**src/rtl/alu_op_sequencer.sv**
```systemverilog
// ALU operation sequencer: decodes an opcode, drives a one-hot ALU select
// for a per-op number of cycles, then captures the ALU result.
module alu_op_sequencer #(
  parameter int MUL_CYCLES = 2,
  parameter int DIV_CYCLES = 4
) (
  input  logic        clock,
  input  logic        clear,
  input  logic        start,
  input  logic [4:0]  opcode,
  input  logic [31:0] operand_a,
  input  logic [31:0] operand_b,
  input  logic [31:0] alu_chigh,
  input  logic [31:0] alu_clow,
  output logic [31:0] alu_a,
  output logic [31:0] alu_b,
  output logic [13:0] op_strobe,
  output logic [31:0] z_high,
  output logic [31:0] z_low,
  output logic        busy,
  output logic        done,
  output logic        illegal
);

  typedef enum logic [1:0] {
    IDLE,
    EXEC,
    DONE
  } state_t;

  state_t      state;
  state_t      state_nx;
  logic [3:0]  cnt;
  logic [13:0] sel;
  logic [13:0] dec_sel;
  logic [3:0]  dec_n;
  logic        dec_ok;
  logic        ill_r;
  logic        last;

  assign last = (cnt == 4'd1);

  // Opcode to one-hot select and EXEC cycle count
  always_comb begin
    dec_sel = '0;
    unique case (opcode)
      5'b00011: dec_sel[0]  = 1'b1;
      5'b00100: dec_sel[1]  = 1'b1;
      5'b01111: dec_sel[2]  = 1'b1;
      5'b10000: dec_sel[3]  = 1'b1;
      5'b01010: dec_sel[4]  = 1'b1;
      5'b01011: dec_sel[5]  = 1'b1;
      5'b00101: dec_sel[6]  = 1'b1;
      5'b00110: dec_sel[7]  = 1'b1;
      5'b00111: dec_sel[8]  = 1'b1;
      5'b01000: dec_sel[9]  = 1'b1;
      5'b01001: dec_sel[10] = 1'b1;
      5'b10001: dec_sel[11] = 1'b1;
      5'b10010: dec_sel[12] = 1'b1;
      5'b11111: dec_sel[13] = 1'b1;
      default:  dec_sel     = '0;
    endcase
    dec_ok = |dec_sel;
    if (dec_sel[2])
      dec_n = 4'(MUL_CYCLES);
    else if (dec_sel[3])
      dec_n = 4'(DIV_CYCLES);
    else
      dec_n = 4'd1;
  end

  // Next-state logic
  always_comb begin
    state_nx = state;
    unique case (state)
      IDLE: begin
        if (start)
          state_nx = dec_ok ? EXEC : DONE;
      end
      EXEC: begin
        if (last)
          state_nx = DONE;
      end
      DONE:    state_nx = IDLE;
      default: state_nx = IDLE;
    endcase
  end

  // State register
  always_ff @(posedge clock or negedge clear) begin
    if (!clear)
      state <= IDLE;
    else
      state <= state_nx;
  end

  // Operand latch, cycle counter and result capture
  always_ff @(posedge clock or negedge clear) begin
    if (!clear) begin
      alu_a  <= '0;
      alu_b  <= '0;
      z_high <= '0;
      z_low  <= '0;
      cnt    <= '0;
      sel    <= '0;
      ill_r  <= 1'b0;
    end else begin
      unique case (state)
        IDLE: begin
          ill_r <= start & ~dec_ok;
          if (start && dec_ok) begin
            alu_a <= operand_a;
            alu_b <= operand_b;
            cnt   <= dec_n;
            sel   <= dec_sel;
          end
        end
        EXEC: begin
          if (last) begin
            cnt    <= '0;
            z_low  <= alu_clow;
            z_high <= (sel[2] | sel[3]) ? alu_chigh : '0;
          end else begin
            cnt <= cnt - 4'd1;
          end
        end
        default: ;
      endcase
    end
  end

  assign busy      = (state != IDLE);
  assign done      = (state == DONE);
  assign illegal   = done & ill_r;
  assign op_strobe = (state == EXEC) ? sel : '0;

endmodule

```
**config.mk**
```make
export PLATFORM = ihp-sg13g2
export DESIGN_NAME = alu_op_sequencer
export DESIGN_NICKNAME = d
export VERILOG_FILES = /design/src/rtl/alu_op_sequencer.sv
export SDC_FILE = /design/constraint.sdc
export NUM_CORES = 1
export LEC_CHECK = 0
export BUFFER_PORTS_ARGS = -buffer_cell sg13g2_buf_2
export CORE_ASPECT_RATIO = 1.5
export CORE_MARGIN = 25
export CORE_UTILIZATION = 30
export CTS_BUF_LIST = sg13g2_buf_4 sg13g2_buf_8 sg13g2_buf_16
export CTS_CLUSTER_SIZE = 4
export DETAILED_ROUTE_END_ITERATION = 6
export GPL_TIMING_DRIVEN = 0
export HOLD_SLACK_MARGIN = 0.03
export PLACE_DENSITY_LB_ADDON = 0.3
export REMOVE_ABC_BUFFERS = 1
export SLEW_MARGIN = 15
export SYNTH_ARGS = -nofsm -noshare
export SYNTH_HDL_FRONTEND = slang
export SYNTH_SLANG_ARGS = --single-unit
```
**constraint.sdc**
```tcl
create_clock -name clock -period 1.8 [get_ports clock]
set_input_delay 0.27 -clock clock [delete_from_list [all_inputs] [get_ports clock]]
set_output_delay 0.27 -clock clock [all_outputs]
set_load 0.005 [all_outputs]
```
# Word-level counts from Yosys, hierarchy flattened

Index checks and enable logic that the tools add are counted.

Bits in registers: 149
Bits in latches: 0
RAM bits: 0
Bits in read-only memories: 0
Input bits: 136
Output and inout port bits: 145
Logic and storage cells: 67
Memories: 0

Add/subtract/negate cells: 1
Multiply operators: 0
Div/mod/pow operators: 0
$lt $le $gt $ge: 0
Eq/ne operators: 20
Shift operators: 0
Multiplexer cells: 25
Bitwise logic cells: 4
Reductions and logical operators: 9

Operator list:

| cell                | number |
|---|---|
| $mux 32             | 1 |
| $eq 5x4->1 const B  | 5 |
| $eq 5x3->1 const B  | 4 |
| $eq 5x5->1 const B  | 4 |
| $mux 1              | 14 |
| $mux 14             | 1 |
| $reduce_or 14->1    | 1 |
| $mux 4              | 2 |
| $pmux 4 s2          | 1 |
| $reduce_and 2->1    | 4 |
| $mux 2              | 3 |
| $mux 3              | 2 |
| $ne 2x2->1 const B  | 3 |
| $eq 5x2->1 const B  | 1 |
| $eq 4x1->1 const B  | 1 |
| $pmux 2 s2          | 1 |
| $reduce_bool 2->1   | 2 |
| $sub 4x1->4 const B | 1 |
| $and 1x1->1         | 2 |
| $eq 2x1->1 const B  | 1 |
| $eq 2x2->1 const B  | 1 |
| $logic_not 2->1     | 1 |
| $logic_and 1x1->1   | 1 |
| $not 1->1           | 1 |
| $or 1x1->1          | 1 |

# Longest topological paths before layout

Gate-level depths: netlist (run 1).

Depth in word-level cells: 6
Depth in mapped cells: 10

# Worst setup path before layout (run 1)

Ideal clock, no wire load.

Path type: in2reg
Start: in opcode[3]
End: reg alu_a[27]
Data arrival time: 1.138 ns
Required time: 1.682 ns
Setup slack: 0.544 ns
Cell stages on the path: 10
Buffers on the path: 5
Cells stage by stage: buf_16 > xnor2_1 > or3_1 > nand3_1 > buf_4 > nand2_2 > buf_8 > buf_16 > buf_16 > mux2_1

Cells in the longest elaborated chain, start to end: 5

RTL lines:

| what                                  | line | RTL |
|---|---|---|
| start, declared                       | 10   | `input logic [4:0] opcode,` |
| $eq 5x2->1 (tied with other cells)    | 46   | `unique case (opcode)` |
| $mux 1                                | 46   |  |
| $reduce_or 14->1 (*)                  | 63   | `dec_ok = \|dec_sel;` |
| $logic_and 1x1->1 (*)                 | 111  | `if (start && dec_ok) begin` |
| $reduce_and 2->1 (no source line) (*) | -    |  |
| end signal, assigned                  | 112  | `alu_a <= operand_a;` |
| end, declared                         | 15   | `output logic [31:0] alu_a,` |

Mark *: on every way between the ends. The rest lies on a longest branch, timed or not.
A chain may end at the register's enable or synchronous reset.

# Worst setup path in the final report (run 1)

Start: in opcode[4]
End: reg alu_b[17]

Cells in the longest elaborated chain, start to end: 5

RTL lines:

| what                                  | line | RTL |
|---|---|---|
| $eq 5x2->1 (tied with other cells)    | 46   |  |
| $mux 1                                | 46   |  |
| $reduce_or 14->1 (*)                  | 63   |  |
| $logic_and 1x1->1 (*)                 | 111  |  |
| $reduce_and 2->1 (no source line) (*) | -    |  |
| end signal, assigned                  | 113  | `alu_b <= operand_b;` |
| end, declared                         | 16   | `output logic [31:0] alu_b,` |

Marks and branches as above.

==> flow_metrics.tcl, run 1 <==
set metrics [dict create \
    synth_area_um2 11500 \
    outcome "finished, violations left" \
    rsz0062_at_grt "no" \
    fillCellCount 2282 \
    hpwl_um 23700 \
    fin_ws_ps 143 \
    power.density_nw_per_um2 859 \
    yosysMostFrequentCell "dfrbpq_1" \
    whs_path_depth 3 \
    fp.dieW_um 210 \
    finClkSkew_ps 8.55 \
    setup_violations 0 \
    tap-cell-count 0 \
    tightest_slew_ps 312 \
    dieArea_um2 60900 \
    synth.area.top_cells "dfrbpq_1, mux2_1, nand2_1" \
    port_buffers 280 \
    seq_area_frac_synth 0.633 \
    clk_path_buf_depth 3 \
    fin_crit_ps 1660 \
    path_max_fanout 8 \
    place_ws_ps -389 \
    overflow 0 \
    wl_um 29300 \
    ys_ff_latch 149 \
    clock_latency_ps 370 \
    max_freq_mhz 604 \
    io_pins 281 \
    synth_top_cell_by_area "dfrbpq_1" \
    yosys_warnings 1 \
    netlist_instances 482 \
    drtIter0Drc 214 \
    groute.usage.overall 0.0632 \
    holdCritPathClass "input port to flop" \
    finalCritPeriodShare 0.920 \
    areaGrowthSynthToFinish_pct 35.6 \
    avgSynthCellArea_um2 23.9 \
    path_clk_slew_ps 30 \
    antenna_cells 0 \
    ant_nets 0 \
    critPathKind "input port to flop" \
    synth.top_cell.area_share 0.633 \
    finalPower_mw 13.4 \
    cts_inserted_buffers 49 \
    drv_slew 0 \
    startpoint_type "input port" \
    hold_violations 0 \
    vias 4747 \
    root_buffer "buf_8" \
    wl_per_cell_um 34.0 \
    final_nets 989 \
    firstDrtPassIters 4 \
    holdWs_ps 67.4 \
    slew_headroom 0.875 \
    cts_tree "built" \
    htree_levels 5 \
    worstPathRequired_ps 2050 \
    crit_arrival_ps 1910 \
    core-area_um2 38000 \
    peakVddDrop_mv 11.0 \
    grt_pass1_wl_um 42100 \
    synth_cell_types 29 \
    drc 0 \
    antenna_found_initial 0 \
    layout-drive-gt1-share 0.412 \
    synth-main-ff-cell "dfrbpq_1" \
    via_per_inst 5.51 \
    rows 63 \
    chipHeight_um 290 \
    grt_max_degree 17 \
    fanout_violations 1 \
    globalplace.congestion 0.559 \
    worstSetupEndpointType "flop" \
    drv_cap 0 \
    synth_commonest_cells "dfrbpq_1, mux2_1, nand2_1, o21ai_1, and2_1" \
    cts.sinks 149 \
    p_leak_nw 1520 \
    failed_checks "fanout limit" \
    worstRegToRegCells 10 \
    start_util 0.304 \
    grt_pass1_vias 5386 \
]
state kept, by name, summed over array words and instances (netlist names):
| signal | cells |
|---|---|
| alu_a | 32 |
| alu_b | 32 |
| z_high | 32 |
| z_low | 32 |
| sel | 14 |
| cnt | 4 |
| state | 2 |
| ill_r | 1 |
cell type report:
type / instances / area, µm² / area share
Sequential cell: 149 / 7300 / 0.467
Multi-Input combinational cell: 293 / 3610 / 0.231
Timing Repair Buffer: 354 / 3120 / 0.200
Clock buffer: 49 / 1500 / 0.0963
Clock inverter: 11 / 59.9 / 0.00383
Inverter: 6 / 32.7 / 0.00209
cells in the final DEF, fill, tap and decap left out:
master         synthesis  routed
nand2_1               70      70
or3_1                  2       2
buf_8                  9      33
inv_1                  6      17
nand3_1                6       6
nor3_1                 7       7
nor2_1                13      13
or2_1                  1       1
a21o_1                 3       3
nand2_2                3       3
o21ai_1               36      36
buf_1                 10      62
nor2_2                 2       2
a22oi_1                4       4
nand2b_1               5       5
dfrbpq_1             149     149
nand4_1                1       1
and2_1                14      14
nor2b_2                0       1
nand3b_1               3       3
xnor2_1                1       1
nor2b_1                4       3
a21oi_1                3       3
buf_2                  6     288
mux2_1               102     102
mux2_2                10      10
buf_4                  5       2
dlygate4sd3_1          0       2
and3_1                 1       1
buf_16                 4      16
nor4_1                 2       2
where the power goes:
part	internal, mW	switching (mW)
sequential	6.35	0.437
clock	2.65	1.17
combinational	1.65	1.16
critical path, cell delays in order:
cell and delay, ps:
buf_2 70, buf_1 140, a21o_1 140, nand3_1 280
nand2_2 80, buf_1 170, buf_1 280, buf_1 270
mux2_1 210
routing by layer:
| metal | part of all wire | track usage | vias to the layer above | routed length [µm] |
|---|---|---|---|---|
| Metal4 | 0.0087 | 0 | 2 | 255 |
| Metal5 | 0.000068 | 0 | - | 2 |
| Metal3 | 0.51 | 0.115 | 38 | 15000 |
| Metal2 | 0.48 | 0.140 | 2194 | 14000 |
| Metal1 | - | - | 2513 | - |
per-stage QoR:
stage | cell area, µm² | TNS [ps] | instances | utilization
floorplan | 10900 | -72940 | 448 | -
global placement | 13500 | -293650 | 728 | 0.355
detailed placement | 14000 | -18830 | 800 | 0.369
CTS | 15600 | 0 | 860 | 0.411
global route | 15600 | 0 | 862 | 0.412
finish | 15600 | 0 | 862 | 0.412
cell families after synthesis:
kind of cell           Yosys count  share of synthesized area
multiplexers                   112                      0.178
buffers and inverters           40                     0.0543
AND/OR/NAND/NOR                134                     0.0955
flip-flops                     149                      0.633
XOR/XNOR                         1                    0.00126
AO/OA/AOI/OAI                   46                     0.0378
final timing paths:
| path | to | from | slack [ps] |
|---|---|---|---|
| setup / recovery | alu_b[17]$_DFFE_PN0P_ | opcode[4] | 140 |
| hold / removal | z_high[1]$_DFFE_PN0P_ | alu_chigh[1] | 70 |
| setup reg to reg | z_low[0]$_DFFE_PN0P_ | state[0]$_DFFE_PN0P_ | 160 |
| hold reg to reg | z_high[13]$_DFFE_PN0P_ | z_high[13]$_DFFE_PN0P_ | 280 |
| max in group asynchronous | alu_a[23]$_DFFE_PN0P_ | clear | 770 |
| min in group asynchronous | z_low[2]$_DFFE_PN0P_ | clear | 390 |
timing repair:
| item | CTS | global route |
|---|---|---|
| hold buffers | 0 | 2 |
| setup endpoints to repair | 74 | 46 |
| setup buffers | 0 | 0 |
| endpoints found under the hold margin | 0 | 2 |
| gates resized for setup | 9 | 4 |
(Power assumes the default switching activity.)
==> run 2: changes to the inputs <==
- RECOVER_POWER: default -> 25
==> run 2 against run 1 <==
The run still ends with fanout limit unresolved. Wire length shrank 0.20%. Core utilization shrank 0.12 points. Highest routed layer unchanged. Largest cell class unchanged. Hold slack is essentially flat. Fmax shrank 1.6%. Sequential share of layout area grew 0.14 points. First-iteration DRC count grew 1.4%. Global-route usage is the same. Final cell count is the same. Combinational power shrank 2%.
==> flow_metrics.tcl, run 2 (synthesis results as in run 1) <==
set metrics [dict create \
    root_buffer "buf_8" \
    startpoint "opcode[4]" \
    globalplace.congestion 0.559 \
    hpwl_um 23700 \
    layout-drive-gt1-share 0.382 \
    layout_commonest_cell "buf_2" \
    slew_headroom 0.875 \
    areaGrowthSynthToFinish_pct 35.1 \
    via_per_inst 5.51 \
    fin_crit_ps 1680 \
    design_area_um2 15600 \
    core-area_um2 38000 \
    rows 63 \
    crit_path_max_incr_delay_ps 280 \
    power.density_nw_per_um2 858 \
    wl_per_cell_um 33.9 \
    grt_max_degree 17 \
    rsz0062_at_grt "no" \
    drv_slew 0 \
    io_pins 281 \
    critPathKind "input port to flop" \
    crit_path_frequent_cell "buf_1" \
    ant_nets 0 \
    mostFrequentLayoutCells "buf_2, dfrbpq_1, mux2_1" \
    cts.sinks 149 \
    path_clk_slew_ps 30 \
    final_nets 989 \
    overflow 0 \
    htree_levels 5 \
    antenna_found_initial 0 \
    grt_pass1_vias 5386 \
    start_util 0.304 \
    dp_cells 800 \
    clock_latency_ps 370 \
    max_freq_mhz 594 \
    antenna_cells 0 \
    hold_violations 0 \
    multiInputGateArea_um2 3610 \
    tightest_slew_ps 314 \
    fanout_violations 1 \
    r2r-start "state[0]$_DFFE_PN0P_" \
    cts_inserted_buffers 49 \
    drc 0 \
    grt_pass1_wl_um 42100 \
    crit_arrival_ps 1940 \
    groute.usage.overall 0.0632 \
    seqCellArea_um2 7300 \
    drv_cap 0 \
    port_buffers 280 \
    holdCritPathClass "input port to flop" \
    stdcell_count 862 \
    peakVddDrop_mv 11.0 \
    hold_start "alu_chigh[1]" \
    setup_violations 0 \
    crit_path_top_delay_cell "nand3_1" \
    dieArea_um2 60900 \
    path_max_fanout 8 \
    cts_tree "built" \
    finClkSkew_ps 8.42 \
    startpoint_type "input port" \
    worstPathRequired_ps 2050 \
    failed_checks "fanout limit" \
    outcome "finished, violations left" \
    cp_cell_sequence "buf_1 -> buf_1 -> a21o_1 -> nand3_1 -> nand2_2 -> buf_1 -> buf_1 -> buf_1 -> mux2_1" \
    fp.dieW_um 210 \
    firstDrtPassIters 4 \
    place_ws_ps -389 \
    drtIter0Drc 217 \
    tap-cell-count 0 \
    fin_ws_ps 117 \
    p_leak_nw 1520 \
    dpl-instance-area_um2 14000 \
    finalCritPeriodShare 0.935 \
    fillCellCount 2300 \
    wl_um 29200 \
    worstSetupEndpointType "flop" \
    final_util 0.410 \
    chipHeight_um 290 \
    vias 4753 \
    clk_path_buf_depth 3 \
]
[run 2: cell count changes in the layout (fill, tap and decap cells not counted)]
| cell | change |
|---|---|
| buf_1 | +26 |
| buf_2 | -26 |
[run 2: per-stage QoR]
stage	hold WS (ps)	TNS [ps]	power (mW)
after floorplan	270	-72940	8.11
after global placement	271	-293650	9.73
after detailed placement	274	-18830	9.67
after CTS	32.8	0	13.6
after global routing	42.1	0	14.0
final	67.8	0	13.4
[run 2: report_power, final]
group | internal [mW] | switching (mW)
Clock | 2.65 | 1.17
Sequential | 6.35 | 0.433
Combinational | 1.60 | 1.15
[run 2: layout make-up]
class                   instances  area share
multi-input cells             293       0.231
clock inverters                11     0.00384
flip-flops and latches        149       0.469
clock buffers                  49      0.0966
inverters                       6     0.00210
repair buffers                354       0.198
[run 2: critical path, delay by kind of cell]
| kind | cells | cell delay (ps) |
|---|---|---|
| AOI/OAI and AO/OA | 1 | 140 |
| buffers and inverters | 5 | 950 |
| muxes | 1 | 210 |
| and+or+nand+nor | 2 | 360 |
[run 2: repair_timing]
| action | CTS | global route |
|---|---|---|
| resized for setup | 9 | 4 |
| endpoints found under the hold margin | 0 | 2 |
| endpoints found under the setup margin | 74 | 46 |
| setup buffers | 0 | 0 |
| hold buffers | 0 | 2 |
| pin swaps | 0 | 0 |
[run 2: routing by layer]
metal	part of all wire	GRT usage	routed length [µm]	up-vias
Metal3	0.51	0.115	15000	39
Metal4	0.0088	0	257	2
Metal5	0.000068	0	2	-
Metal2	0.48	0.140	14000	2199
Metal1	-	-	-	2513
[run 2: path summary, 6_finish.rpt]
check	to	slack, ps	depth (start not counted)
hold reg to reg	z_high[13]$_DFFE_PN0P_	280	2
min in group asynchronous	z_low[2]$_DFFE_PN0P_	390	3
setup / recovery	alu_b[17]$_DFFE_PN0P_	120	9
setup reg to reg	z_low[0]$_DFFE_PN0P_	160	10
max in group asynchronous	alu_a[23]$_DFFE_PN0P_	760	5
hold / removal	z_high[1]$_DFFE_PN0P_	70	3
==> run 3: changes to the inputs <==
- PLACE_DENSITY: default -> 0.65
- PLACE_DENSITY_LB_ADDON: 0.3 -> default
- SKIP_LAST_GASP: default -> 1
==> run 3 against run 2 <==
The flow still finishes with violations (fanout limit). Non-clock buffer count increased by 1. Setup slack improved by 37 ps. First-iteration DRC count fell by 23%. Clock power about the same. Fmax up 2.3%. Clock skew rose by 0.64 ps. Critical endpoint is now alu_a[25]$_DFFE_PN0P_.
==> flow_metrics.tcl, run 3 (synthesis results as in run 1) <==
set metrics [dict create \
    outcome "finished, violations left" \
    failed_checks "fanout limit" \
    fin_crit_ps 1650 \
    dpl-instance-area_um2 14000 \
    final_nets 990 \
    vias 4710 \
    p_int_mw 10.6 \
    clk_path_buf_depth 3 \
    core-area_um2 38000 \
    rsz0062_at_grt "no" \
    cts_inserted_buffers 49 \
    finClkSkew_ps 9.06 \
    hpwl_um 23900 \
    wl_per_cell_um 33.9 \
    setup_violations 0 \
    antenna_found_initial 0 \
    layout_commonest_cell "buf_2" \
    ant_nets 0 \
    finalCritPeriodShare 0.915 \
    crit_path_frequent_cell "buf_1" \
    areaGrowthSynthToFinish_pct 35.3 \
    grt_pass1_vias 5342 \
    grt_pass1_wl_um 42200 \
    hold_violations 0 \
    crit_path_top_delay_cell "buf_1" \
    drv_slew 0 \
    chipHeight_um 290 \
    power.density_nw_per_um2 855 \
    wl_um 29300 \
    worstSetupEndpointType "flop" \
    overflow 0 \
    firstDrtPassIters 4 \
    worstPathRequired_ps 2050 \
    critPathKind "flop to flop" \
    max_freq_mhz 607 \
    drc 0 \
    sw_frac_of_total 0.206 \
    p_switching_mw 2.75 \
    crit_path_max_incr_delay_ps 210 \
    drtIter0Drc 167 \
    p_leak_nw 1510 \
    tightest_slew_ps 267 \
    tap-cell-count 0 \
    rows 63 \
    port_buffers 280 \
    via_per_inst 5.46 \
    fin_setup_tns_ps 0 \
    crit_arrival_ps 1890 \
    groute.usage.overall 0.0635 \
    peakVddDrop_mv 7.17 \
    layout-drive-gt1-share 0.375 \
    root_buffer "buf_8" \
    cp_cell_sequence "buf_1 -> nor2_1 -> buf_1 -> nand2_2 -> buf_1 -> buf_1 -> buf_1 -> buf_2 -> mux2_1" \
    slew_headroom 0.894 \
    fin_ws_ps 154 \
    htree_levels 5 \
    power_frac_clock 0.287 \
    holdCritPathClass "input port to flop" \
    path_max_fanout 8 \
    dieArea_um2 60900 \
    clock_latency_ps 370 \
    mostFrequentLayoutCells "buf_2, dfrbpq_1, mux2_1" \
    cts.sinks 149 \
    fanout_violations 1 \
    seq_power_share 0.509 \
    start_util 0.304 \
    drv_cap 0 \
    path_clk_slew_ps 30 \
    place_ws_ps -502 \
    cts_tree "built" \
    grt_max_degree 17 \
    fp.dieW_um 210 \
    combPwrFrac 0.205 \
    startpoint_type "flop" \
    globalplace.congestion 0.561 \
    antenna_cells 0 \
    r2r_slack_ps 150 \
    design_area_um2 15600 \
    io_pins 281 \
]
run 3: cell types whose count changed in the layout (fill, tap and decap cells not counted), sizes merged:
cell and delta:
buf -2, dlygate4sd3 +3
run 3: per-stage QoR:
step | hold slack [ps] | util | power [mW] | instances
after global routing | 30.5 | 0.411 | 14.0 | 863
final | 68.5 | 0.411 | 13.3 | 863
after CTS | 38.9 | 0.410 | 13.6 | 858
after floorplan | 270 | - | 8.11 | 448
after global placement | 272 | 0.355 | 9.72 | 728
after detailed placement | 276 | 0.368 | 9.69 | 797
run 3: critical path, delay by kind of cell, from the launching register on:
family,cells,cell delay (ps)
AND/OR/NAND/NOR,2,130
multiplexers,1,190
flip-flops,1,180
buffers and inverters,6,1040
run 3: cell type report:
| cell class | count | area [µm²] |
|---|---|---|
| fillers | 2321 | 22400 |
| clock buffers | 49 | 1500 |
| flip-flops and latches | 149 | 7300 |
| inverters | 6 | 32.7 |
| clock inverters | 11 | 59.9 |
| repair buffers | 355 | 3090 |
| multi-input cells | 293 | 3600 |
run 3: worst paths after layout:
kind | cells after the start | start | endpoint
min | 3 | alu_chigh[17] | z_high[17]$_DFFE_PN0P_
min in group asynchronous | 3 | clear | z_high[3]$_DFFE_PN0P_
max reg2reg | 9 | state[0]$_DFFE_PN0P_ | alu_a[25]$_DFFE_PN0P_
max | 9 | state[0]$_DFFE_PN0P_ | alu_a[25]$_DFFE_PN0P_
max in group asynchronous | 6 | clear | z_low[20]$_DFFE_PN0P_
min reg2reg | 2 | z_high[18]$_DFFE_PN0P_ | z_high[18]$_DFFE_PN0P_
run 3: power groups by stage:
stage	Sequential [mW]	Clock (mW)	Combinational (mW)
floorplan	6.80	0	1.32
detailed placement	6.81	0	2.87
CTS	6.80	3.89	2.87
global placement	6.83	0	2.89
finish	6.78	3.82	2.73
global route	6.91	4.05	3.04
run 3: metal layers:
metal / vias to the layer above / share of wire / wire length, µm / track usage
Metal1: 2525 / - / - / -
Metal2: 2174 / 0.52 / 15200 / 0.149
Metal3: 11 / 0.48 / 13900 / 0.108
Metal4: 0 / 0.0074 / 216 / 0
Metal5: - / 0 / 0 / 0
run 3: timing repair:
item | CTS | global route
pin swaps | 1 | 0
hold endpoints to repair | 0 | 5
gates cloned | 0 | 0
hold buffers | 0 | 5
setup buffers | 1 | 0
resized for setup | 5 | 4
endpoints found under the setup margin | 26 | 26
